$ cat src/rtl/adder8_pkg.sv
// adder8_pkg -- shared constants and types for the adder8 block.
//   DATA_W : default operand/result width, used as adder8's WIDTH default
//   data_t : DATA_W-bit unsigned data word
package adder8_pkg;

    localparam int DATA_W = 8;

    typedef logic [DATA_W-1:0] data_t;

endpackage : adder8_pkg

$ cat src/rtl/adder8_full_adder.sv
// full_adder -- single-bit full adder cell, one link of the ripple chain.
//   a, b : operand bits
//   cin  : carry from the next-lower bit
//   s    : sum bit
//   cout : carry to the next-higher bit
module full_adder (
    input  logic a,
    input  logic b,
    input  logic cin,
    output logic s,
    output logic cout
);

    logic p;

    // Propagate term is shared between the sum and the carry.
    assign p    = a ^ b;
    assign s    = p ^ cin;
    assign cout = (a & b) | (cin & p);

endmodule : full_adder

$ cat src/rtl/adder8.sv
// adder8 -- registered unsigned adder with carry-out and signed overflow.
//   clk   : clock, all state changes on the rising edge
//   rst_n : synchronous active-low reset, clears out/carry/ovf
//   in0   : first operand, WIDTH bits
//   in1   : second operand, WIDTH bits
//   out   : registered (in0 + in1) mod 2^WIDTH
//   carry : registered carry-out of that addition
//   ovf   : registered two's-complement overflow of that addition
// The sum is a combinational ripple chain of full_adder cells; only the
// three outputs are registered, giving exactly one edge of latency.
module adder8
    import adder8_pkg::*;
#(
    parameter int WIDTH = DATA_W
) (
    input  logic             clk,
    input  logic             rst_n,
    input  logic [WIDTH-1:0] in0,
    input  logic [WIDTH-1:0] in1,
    output logic [WIDTH-1:0] out,
    output logic             carry,
    output logic             ovf
);

    logic [WIDTH:0]   c;
    logic [WIDTH-1:0] s;
    logic             ovf_d;

    assign c[0] = 1'b0;

    for (genvar i = 0; i < WIDTH; i++) begin : g_fa
        full_adder u_fa (
            .a   (in0[i]),
            .b   (in1[i]),
            .cin (c[i]),
            .s   (s[i]),
            .cout(c[i+1])
        );
    end

    // Overflow: operands share a sign and the result sign disagrees.
    assign ovf_d = (in0[WIDTH-1] == in1[WIDTH-1]) && (s[WIDTH-1] != in0[WIDTH-1]);

    always_ff @(posedge clk) begin
        if (!rst_n) begin
            out   <= '0;
            carry <= 1'b0;
            ovf   <= 1'b0;
        end else begin
            out   <= s;
            carry <= c[WIDTH];
            ovf   <= ovf_d;
        end
    end

endmodule : adder8

$ cat config.mk
export PLATFORM = ihp-sg13g2
export DESIGN_NAME = adder8
export DESIGN_NICKNAME = d
export VERILOG_FILES = /design/src/rtl/adder8_pkg.sv /design/src/rtl/adder8_full_adder.sv /design/src/rtl/adder8.sv
export SDC_FILE = /design/constraint.sdc
export NUM_CORES = 1
export LEC_CHECK = 0
export ABC_CLOCK_PERIOD_IN_PS = 2400
export BUFFER_PORTS_ARGS = -buffer_cell sg13g2_buf_4
export CAP_MARGIN = 0
export CORE_UTILIZATION = 25
export CTS_CLUSTER_SIZE = 4
export DETAILED_ROUTE_END_ITERATION = 16
export GPL_TIMING_DRIVEN = 0
export PLACE_DENSITY = 0.5
export SYNTH_ARGS = -nofsm -noshare
export SYNTH_HDL_FRONTEND = slang
export SYNTH_HIERARCHICAL = 1
export SYNTH_SLANG_ARGS = --single-unit
$ cat constraint.sdc
create_clock -name clk -period 2.4 [get_ports clk]
set_input_delay 0.12 -clock clk [delete_from_list [all_inputs] [get_ports clk]]
set_output_delay 0.12 -clock clk [all_outputs]
set_load 0.01 [all_outputs]
# After elaboration in Yosys (flattened, before gate mapping)
# Cells that the tools add are included.
# totals
memories,0
ramBits,0
wordCells,43
romBits,0
register_bits,10
latchBits,0
in_bits,18
# classes
n_div,0
mux,0
mul,0
shift,0
n_lt_le_gt_ge,0
eq_ne,2
n_addsub,0
n_reduce_logical,1
bitwise_logic,37
# ops
op,n
$and 1x1->1,15
$xor 1x1->1,15
$or 1x1->1,7
$eq 1x1->1,1
$logic_and 1x1->1,1
$ne 1x1->1,1

# Depth between registers and ports, before layout
# Gate-level depths: netlist of run 1.
# depth
depth_word,16
mapped_depth,19
mapped_depth_nobuf,19

# Cells and area by module
# Netlist of run 1, hierarchy kept.
# by_module_without_submodules
mod,n_inst,seq_area_each_um2,cells_each,area_each_um2
adder8,1,489.9,25,622.3
full_adder,8,0.0,5,52.6

# Worst setup path after synthesis of run 1
# OpenSTA, ideal clock, no wires.
# synth_path
kind,input-to-reg
start,input port in1[0]
end,register ovf
arrival_time_ns,1.794
cell_stages,19
setup_time_ns,0.122
setup_slack_ns,0.484
n_path_buf,0
cell_sequence,nor2_1 -> nor2_1 -> a21oi_1 -> nor2_1 -> a21oi_1 -> nor2_1 -> a21oi_1 -> nor2_1 -> a21oi_1 -> nor2_1 -> a21oi_1 -> nor2_1 -> a21oi_1 -> nor2_1 -> xnor2_1 -> xnor2_1 -> nor2b_1 -> a22oi_1 -> nor2b_1
# synth_between
elab_chain_cells,16
# synth_lines
item,line,rtl
start: declaration,adder8.sv:19,"input logic [WIDTH-1:0] in1,"
$and 1x1->1,adder8_full_adder.sv:19,assign cout = (a & b) | (cin & p);
named net c[1],adder8.sv:25,logic [WIDTH:0] c;
$and 1x1->1,adder8_full_adder.sv:19,
$or 1x1->1,adder8_full_adder.sv:19,
named net c[2],adder8.sv:25,
$and 1x1->1,adder8_full_adder.sv:19,
$or 1x1->1,adder8_full_adder.sv:19,
named net c[3],adder8.sv:25,
[2 not listed],-,
named net c[4],adder8.sv:25,
[2 not listed],-,
named net c[5],adder8.sv:25,
[2 not listed],-,
named net c[6],adder8.sv:25,
$and 1x1->1,adder8_full_adder.sv:19,
$or 1x1->1,adder8_full_adder.sv:19,
named net c[7],adder8.sv:25,
$xor 1x1->1,adder8_full_adder.sv:18,assign s = p ^ cin;
named net s[7],adder8.sv:26,logic [WIDTH-1:0] s;
$ne 1x1->1,adder8.sv:42,assign ovf_d = (in0[WIDTH-1] == in1[WIDTH-1]) && (s[WIDTH-1] != in0[WIDTH-1]);
$logic_and 1x1->1,adder8.sv:42,
end signal: assignment,adder8.sv:52,ovf <= ovf_d;
end: declaration,adder8.sv:22,output logic ovf
# The timed path passes the listed nets, and every way through them passes these cells.
# A chain may end at the register's enable or synchronous reset.

# Worst setup path after layout of run 1
# Same ends and word-level chain as after synthesis.

==> results of run 1 <==
## area by class of cell
| cell class | count | area [µm²] | area share (%) |
|---|---|---|---|
| tie | 13 | 94.3 | 6.09 |
| multi-input combinational | 53 | 539 | 34.8 |
| clock buffer | 3 | 27.2 | 1.76 |
| timing repair buffer | 28 | 399 | 25.8 |
| sequential | 10 | 490 | 31.6 |
## per-stage QoR
step | total power [mW] | utilization (%) | std cells | cell area (µm²) | hold WS, ns
2_1_floorplan | 0.299 | - | 76 | 1120 | 0.207
3_3_place_gp | 0.347 | 38.9 | 103 | 1520 | 0.312
3_5_place_dp | 0.348 | 39.1 | 104 | 1520 | 0.287
4_1_cts | 0.404 | 39.8 | 107 | 1550 | 0.118
5_1_grt | 0.425 | 39.8 | 107 | 1550 | 0.113
6_report | 0.400 | 39.8 | 107 | 1550 | 0.120
## synth_stat cells
cell	number
and2_1	9
a22oi_1	1
xnor2_1	16
nor2_1	17
tielo	1
tiehi	1
a21oi_1	8
nor2b_1	2
dfrbpq_1	10
## worst max path at each step
stage | start | end | depth (start not counted)
final | in1[0] | ovf | 20
after global routing | in1[0] | ovf | 20
after CTS | in1[0] | ovf | 20
after detailed placement | in1[0] | ovf | 20
after global placement | in1[0] | ovf | 20
after floorplan | in1[0] | ovf | 19
## per-layer routing
layer	up-vias	share of wire [%]	track usage, %
Metal3	0	44	4.68
Metal2	164	56	6.96
Metal1	284	-	-
Metal5	-	0	0
Metal4	0	0	0
## state kept, by name, summed over array words and instances (netlist names)
| register | count |
|---|---|
| out | 8 |
| carry | 1 |
| ovf | 1 |
## critical path: cells and delay by family
family                    cells  cell delay (ns)
AOI/OAI and AO/OA             7             0.64
and+or+nand+nor              10             1.04
buffers and inverters         1             0.07
xor gates and xnor gates      2             0.24
## report_power, final
group | total [mW] | internal, mW | switching [mW]
clock | 0.0566 | 0.0248 | 0.0316
sequential | 0.251 | 0.247 | 0.00322
combinational | 0.0925 | 0.0551 | 0.0375
total | 0.400 | 0.327 | 0.0723
## logic make-up after synthesis
logic type	count (synthesis)
AND/OR/NAND/NOR	28
XOR/XNOR	16
flip-flops	10
AO/OA/AOI/OAI	9
other	2
==> results.yml, run 1 <==
grt:
  grt_pass1_vias: 526
  first_pass_grt_wire_length_mm: 2.99
  grt.total_usage_pct: 2.84
  antenna_found_initial: 0
  largest_net_degree_at_the_start_of_global_routing: 9
  globalRouteOverflowTotal: 0
critical_path:
  timing.critical_path.fanout_max: 3
  slowest_delay_ns: 0.14
  cp_cell_sequence: "buf_4 -> nor2_1 -> nor2_1 -> a21oi_1 -> nor2_1 -> a21oi_1 -> nor2_1 -> a21oi_1 -> nor2_1 -> a21oi_1 -> nor2_1 -> a21oi_1 -> nor2_1 -> a21oi_1 -> nor2_1 -> xnor2_1 -> xnor2_1 -> nor2b_1 -> a22oi_1 -> nor2b_1"
  startpoint_type: "input port"
  worstSetupEndpointType: "flip-flop"
  timing.critical_path.required_ns: 2.44
  cpMaxStageDelayCell: "nor2_1"
  timing.critical_path.arrival_ns: 2.12
  cell_type_with_the_highest_occurrence_count_on_the_critical_path: "nor2_1"
  criticalPathCategory: "input port to flip-flop"
placement:
  io_buffers: 27
  gp_routability_congestion: 0.473
  place_hpwl_mm: 1.60
  pre_cts_slack_ns: 0.146
floorplan:
  core-area_um2: 3890
  floorplan.rows: 16
  initial_core_util_pct: 26.8
  fp.dieArea_um2: 9920
  n_tap_cell: 0
  die_x_um: 99.6
  die_height_um: 99.6
  num_io_pins: 28
sta:
  fmax_ghz: 0.480
  finalHoldViolations: 0
  fin_ws_ns: 0.318
  final_max_slew_viol_count: 0
  final_worst_path_cycle_share_pct: 86.8
  setup_tns_ns: 0
  fanout_violations: 0
  setup_repair_after_global_routing_missed_its_margin: "false"
  final_period_minus_worst_setup_slack_ns: 2.08
  setup-violations-final: 0
  slew_headroom_pct: 94.1
  tightestPinTransition_ns: 0.148
clock_tree:
  buffer_count_from_post_cts_setup_fixing: 0
  post_cts_resized: 0
  cts_htree_levels: 1
  clkSinkCount: 10
  cts-hold-fix-buffers: 0
  cts_root_buffer: "buf_2"
  clk_pin_slew_ns: 0.06
  cts_tree: "done"
  clockBufferDepth: 2
  tritoncts.num_buffers: 3
finish:
  final_common_cell: "buf_4"
  antenna_cells_inserted: 0
  final_nets: 127
  nFillCells: 265
  layout-area-overhead-vs-synth_pct: 48.5
  drive_above_1_share_pct: 28.0
  mostFrequentLayoutCells: "27 x buf_4, 17 x nor2_1, 16 x xnor2_1, 10 x dfrbpq_1, 10 x tiehi"
routing:
  wirelength_metal2_mm: 1.01
  drt.antenna.violating_nets: 0
  wl_metal3_um: 783
  vias_per_cell: 4.19
  detail_route.wirelength_mm: 1.79
  metal4_wl_post_dr_um: 0
  via_count: 448
  initialDrtViolationCount: 8
  drc: 0
  wl_per_instance_um: 16.7
  detail_route.first_pass.iterations: 3
min_path:
  min-delay-path-class: "input port to flip-flop"
  min_from: "rst_n"
  holdPathEnd: "out[0]"
  min_path_cells: 2
yosys:
  netlist_top_cells_area: "dfrbpq_1 47%, xnor2_1 22%, nor2_1 12%, and2_1 7.8%, a21oi_1 7.0%"
  synth_compound_gate_area_share_pct: 8.00
  avgSynthCellArea_um2: 16.1
  synthMuxAreaShare_pct: 0
  syn-cell-area_um2: 1040
  synthCells: 65
  synthesis.yosys.warnings: 11
  post_synthesis_register_bit_count: 10
  area_fraction_in_and_or_nand_and_nor_cells_after_synthesis_pct: 21.4
  yosysUniqueCellTypes: 9
  synth_top_area_cell: "dfrbpq_1"
  synth_top_area_share_pct: 47.0
  dominant_combinational_cell_family_by_area_after_synthesis: "XOR/XNOR gates"
  synth-seq-area-share_pct: 47.0
  xor_xnor_share_of_the_synthesized_area_pct: 22.3
pwr:
  cellPowerDensity_nw_per_um2: 258
  cellLeakagePower_nw: 152
  ir_worst_vdd_uv: 1410
outcome:
  run_status: "complete, no violations"
job:
  maxCapViolations: 0
Note: power is estimated with default switching activity, not from simulation.
==> inputs of run 2 (changes only) <==
- PLACE_DENSITY: 0.5 -> 0.48
- SYNTH_HIERARCHICAL: 1 -> not set
==> run 2 against run 1 <==
  * Critical path type unchanged
  * Synthesized cell count is 25% higher
  * Sequential share of layout area decreased by 2.8 points
  * Flip-flop and latch count unchanged
  * Largest cell class unchanged
==> results.yml, run 2 <==
yosys:
  synth_top_area_share_pct: 40.5
  syn-cell-area_um2: 1210
  synthesis.yosys.warnings: 1
  synthCells: 81
  cell_types_with_the_highest_counts_after_synthesis: "11 x nor2_1, 11 x xnor2_1, 10 x dfrbpq_1"
  avgSynthCellArea_um2: 14.9
  synth_top_area_cell: "dfrbpq_1"
  yosysUniqueCellTypes: 23
  synth_ff_type: "dfrbpq_1"
  post_synthesis_register_bit_count: 10
  netlist_top_cells_area: "dfrbpq_1 40%, xnor2_1 13%, o21ai_1 6.7%, nor2_1 6.6%, a21oi_1 3.7%"
  synth-seq-area-share_pct: 40.5
clock_tree:
  cts_htree_levels: 1
  buffer_count_from_post_cts_setup_fixing: 0
  cts-hold-fix-buffers: 0
  cts_root_buffer: "buf_2"
  clk_pin_slew_ns: 0.05
  post_cts_resized: 0
  cts_tree: "done"
  clockBufferDepth: 2
  clkSinkCount: 10
  tritoncts.num_buffers: 3
routing:
  via_count: 590
  wl_metal3_um: 915
  detail_route.wirelength_mm: 2.15
  initialDrtViolationCount: 15
  wl_per_instance_um: 17.7
  wirelength_metal2_mm: 1.23
  detail_route.first_pass.iterations: 4
  metal4_wl_post_dr_um: 4
  drc: 0
  vias_per_cell: 4.88
  drt.antenna.violating_nets: 0
grt:
  grt_pass1_vias: 630
  grt.total_usage_pct: 2.79
  globalRouteOverflowTotal: 0
  first_pass_grt_wire_length_mm: 3.41
  largest_net_degree_at_the_start_of_global_routing: 9
  antenna_found_initial: 0
sta:
  setup_repair_after_global_routing_missed_its_margin: "false"
  finalHoldViolations: 0
  setup_tns_ns: 0
  fmax_ghz: 1.10
  slew_headroom_pct: 92.1
  final_worst_path_cycle_share_pct: 37.8
  final_max_slew_viol_count: 0
  fanout_violations: 0
  finalHoldWorstSlack_ns: 0.134
  setup-violations-final: 0
  tightestPinTransition_ns: 0.198
  fin_ws_ns: 1.49
  final_period_minus_worst_setup_slack_ns: 0.907
floorplan:
  die_height_um: 105
  n_tap_cell: 0
  initial_core_util_pct: 25.7
  fp.dieArea_um2: 10900
  die_x_um: 105
  floorplan.rows: 18
  core-area_um2: 4700
  num_io_pins: 28
finish:
  final_core_util_pct: 36.2
  post_layout_nonfiller_instances: 121
  ff_latch_area_um2: 490
  max_flop_register: "out"
  final_nets: 141
  mostFrequentLayoutCells: "27 x buf_4, 11 x nor2_1, 11 x xnor2_1, 10 x dfrbpq_1, 10 x tiehi"
  drive_above_1_share_pct: 28.1
  nFillCells: 317
  largest_reg_flops: 8
  final_common_cell: "buf_4"
  antenna_cells_inserted: 0
  post-route-cell-area_um2: 1700
  layout-area-overhead-vs-synth_pct: 40.6
  largestRegisters: "out (8), carry (1), ovf (1)"
  multiInputGateArea_um2: 662
placement:
  io_buffers: 27
  pre_cts_slack_ns: 1.33
  place_hpwl_mm: 1.89
  detailed_place.area_um2: 1670
  gp_routability_congestion: 0.496
  numPlacedInstances: 118
job:
  maxCapViolations: 0
pwr:
  p_total_uw: 395
  internal_power_uw: 321
  ir_worst_vdd_uv: 505
  power_frac_seq_pct: 62.5
  power.switching_fraction_pct: 18.7
  relative_contribution_of_the_clock_network_to_total_power_pct: 14.0
  cellPowerDensity_nw_per_um2: 232
  comb_power_share_pct: 23.4
  cellLeakagePower_nw: 197
  total_switching_power_uw: 74.0
critical_path:
  timing.critical_path.fanout_max: 6
  cell_type_with_the_highest_occurrence_count_on_the_critical_path: "o21ai_1"
  timing.critical_path.buf_inv: 2
  timing.critical_path.required_ns: 2.43
  critical-path-top-delay-family: "compound AO/OA/AOI/OAI gates"
  worstSetupEndpointType: "flip-flop"
  slowest_delay_ns: 0.21
  startpoint_type: "input port"
  cpMaxStageDelayCell: "o21ai_1"
  cp_cell_sequence: "buf_4 -> a22oi_1 -> o21ai_1 -> and4_1 -> buf_8 -> o21ai_1 -> a21oi_1"
  timing.critical_path.arrival_ns: 0.94
  criticalPathCategory: "input port to flip-flop"
min_path:
  min-delay-path-class: "input port to flip-flop"
outcome:
  run_status: "complete, no violations"
run 2: cell count changes in the layout (fill, tap and decap cells not counted), moves of 3 or more:
cell,previous run,this run
a21oi_1,8,5
inv_1,0,5
xnor2_1,16,11
nand2_1,0,6
nor2_1,17,11
and2_1,9,1
o21ai_1,0,9
tielo,3,0
or2_1,0,4
run 2: worst paths after layout:
kind,from,endpoint,slack (ns),cells past startpoint
max,in1[0],carry,1.49,7
min,rst_n,out[4],0.13,3
run 2: metal layers:
metal / track usage [%] / share of wire (%)
Metal4: 0 / 0.19
Metal2: 7.08 / 57
Metal5: 0 / 0
Metal3: 4.43 / 43
run 2: kinds of logic (layout without fill, tap and decap cells):
logic type             count (synthesis)  in the layout  synth area share, %
buffers and inverters                  6             37                 4.20
flip-flops                            10             10                 40.5
XOR/XNOR                              11             11                 13.2
AND/OR/NAND/NOR                       32             32                 23.8
other                                  1             10                0.600
AO/OA/AOI/OAI                         21             21                 17.7
run 2: area by class of cell:
| class | count | share of cell area, % |
|---|---|---|
| Tie cell | 10 | 4.26 |
| Inverter | 5 | 1.60 |
| Timing Repair Buffer | 28 | 23.5 |
| Buffer | 1 | 1.39 |
| Multi-Input combinational cell | 64 | 38.9 |
| Sequential cell | 10 | 28.8 |
| Clock buffer | 3 | 1.60 |
run 2: power by group through the flow:
stage | combinational [mW] | clock (mW) | sequential, mW
detailed placement | 0.0939 | 0 | 0.251
global placement | 0.0928 | 0 | 0.251
CTS | 0.0942 | 0.0573 | 0.247
floorplan | 0.0428 | 0 | 0.254
finish | 0.0927 | 0.0555 | 0.247
global route | 0.103 | 0.0627 | 0.248
==> inputs of run 3 (changes only) <==
- ABC_CLOCK_PERIOD_IN_PS: 2400 -> 800
- PLACE_DENSITY: 0.48 -> 0.5
- clock period: 2.4 -> 0.8 ns (I/O delays scaled with it)
==> run 3 against run 2 <==
  * Power rose to 3.1 times the previous value
  * Clock power grew to 2.9 times the previous value
  * Global-route usage hardly changed
  * Core utilization up 2.0 points
  * Count of clock-buffer cells in the layout stayed put
  * Sequential share of layout area down 1.5 points
  * Flip-flop and latch count is the same
  * Non-clock buffer count rose by 4
  * Routed wire length grew 2.0%
  * Via count up 1.7%
  * Critical endpoint is now out[5]
  * Largest cell class unchanged
==> results.yml, run 3 (synthesized netlist as in run 2, its figures left out) <==
grt:
  antenna_found_initial: 0
  grt.total_usage_pct: 2.83
  first_pass_grt_wire_length_mm: 3.46
  globalRouteOverflowTotal: 0
  largest_net_degree_at_the_start_of_global_routing: 9
  grt_pass1_vias: 629
finish:
  final_nets: 145
  ff_latch_area_um2: 490
  multiInputGateArea_um2: 666
  largestRegisters: "out (8), carry (1), ovf (1)"
  max_flop_register: "out"
  antenna_cells_inserted: 0
  final_common_cell: "buf_4"
  layout-area-overhead-vs-synth_pct: 48.3
  drive_above_1_share_pct: 28.8
  post-route-cell-area_um2: 1790
  largest_reg_flops: 8
  mostFrequentLayoutCells: "23 x buf_4, 11 x xnor2_1, 10 x nor2_1, 10 x dfrbpq_1, 10 x tiehi"
  nFillCells: 320
critical_path:
  cpMaxStageDelayCell: "a221oi_1"
  criticalPathCategory: "input port to flip-flop"
  worstSetupEndpointType: "flip-flop"
  slowest_delay_ns: 0.18
  timing.critical_path.required_ns: 0.83
  cp_cell_sequence: "buf_16 -> a22oi_1 -> buf_1 -> or2_1 -> a221oi_1 -> or3_1 -> a21oi_1"
  timing.critical_path.arrival_ns: 0.78
  timing.critical_path.fanout_max: 3
  startpoint_type: "input port"
routing:
  drt.antenna.violating_nets: 0
  vias_per_cell: 4.80
  detail_route.first_pass.iterations: 4
  via_count: 600
  wl_per_instance_um: 17.5
  detail_route.wirelength_mm: 2.19
  initialDrtViolationCount: 38
  drc: 0
sta:
  setup_repair_after_global_routing_missed_its_margin: "true"
  finalHoldViolations: 0
  fin_ws_ns: 0.0453
  finalHoldWorstSlack_ns: 0.0610
  tightestPinTransition_ns: 0.174
  setup-violations-final: 0
  final_worst_path_cycle_share_pct: 94.3
  final_period_minus_worst_setup_slack_ns: 0.755
  fanout_violations: 0
  fmax_ghz: 1.32
  setup_tns_ns: 0
  final_max_slew_viol_count: 0
  slew_headroom_pct: 93.1
floorplan:
  floorplan.rows: 18
  n_tap_cell: 0
  die_x_um: 105
  die_height_um: 105
  core-area_um2: 4700
  num_io_pins: 28
  initial_core_util_pct: 25.7
  fp.dieArea_um2: 10900
clock_tree:
  clk_pin_slew_ns: 0.05
  cts_htree_levels: 1
  clkSinkCount: 10
  clockBufferDepth: 2
  cts_tree: "done"
  cts-hold-fix-buffers: 0
  tritoncts.num_buffers: 3
  cts_root_buffer: "buf_2"
placement:
  place_hpwl_mm: 1.90
  pre_cts_slack_ns: -0.205
  gp_routability_congestion: 0.495
  detailed_place.area_um2: 1670
  io_buffers: 27
pwr:
  p_total_mw: 1.21
  cellPowerDensity_nw_per_um2: 673
  ir_worst_vdd_uv: 1120
  cellLeakagePower_nw: 191
job:
  maxCapViolations: 0
min_path:
  min-delay-path-class: "input port to flip-flop"
outcome:
  run_status: "complete, no violations"
[run 3: changes by cell type in the layout (fill, tap and decap cells not counted), sizes merged]
cell  previous run  this run
buf             32        36
[run 3: metrics by stage]
step	utilization, %	cells
after floorplan	-	90
after global placement	35.5	117
after detailed placement	35.6	118
after CTS	36.4	122
after global routing	38.2	125
final	38.2	125
[run 3: final timing paths]
check | start | end | depth (start not counted)
max | in0[0] | out[5] | 7
min | rst_n | out[4] | 3
[run 3: where the power goes]
| part | switching, mW | total, mW | internal (mW) |
|---|---|---|---|
| Combinational | 0.127 | 0.302 | 0.176 |
| Clock | 0.0879 | 0.162 | 0.0743 |
| Sequential | 0.00865 | 0.742 | 0.734 |
[run 3: worst max-delay path: cells and delay by family]
kind	cells	cell delay [ns]
buf+inv	2	0.15
simple gates	2	0.26
compound gates	3	0.33
[run 3: what timing repair did]
| action | CTS | global route |
|---|---|---|
| setup buffers | 1 | 3 |
| pin swaps | 1 | 7 |
| setup endpoints to repair | 3 | 6 |
| resized for setup | 0 | 6 |
[run 3: cell type report]
cell class | instances | area share, %
multi-input combinational | 64 | 37.1
sequential | 10 | 27.3
timing repair buffer | 32 | 27.2
tie | 10 | 4.04
clock buffer | 3 | 1.52
inverter | 5 | 1.52
buffer | 1 | 1.31
[run 3: layer usage]
metal | wire, µm | track usage, % | vias to the layer above
Metal1 | - | - | 362
Metal2 | 1270 | 7.27 | 236
Metal3 | 913 | 4.43 | 2
Metal4 | 6 | 0 | 0
Metal5 | 0 | 0 | -
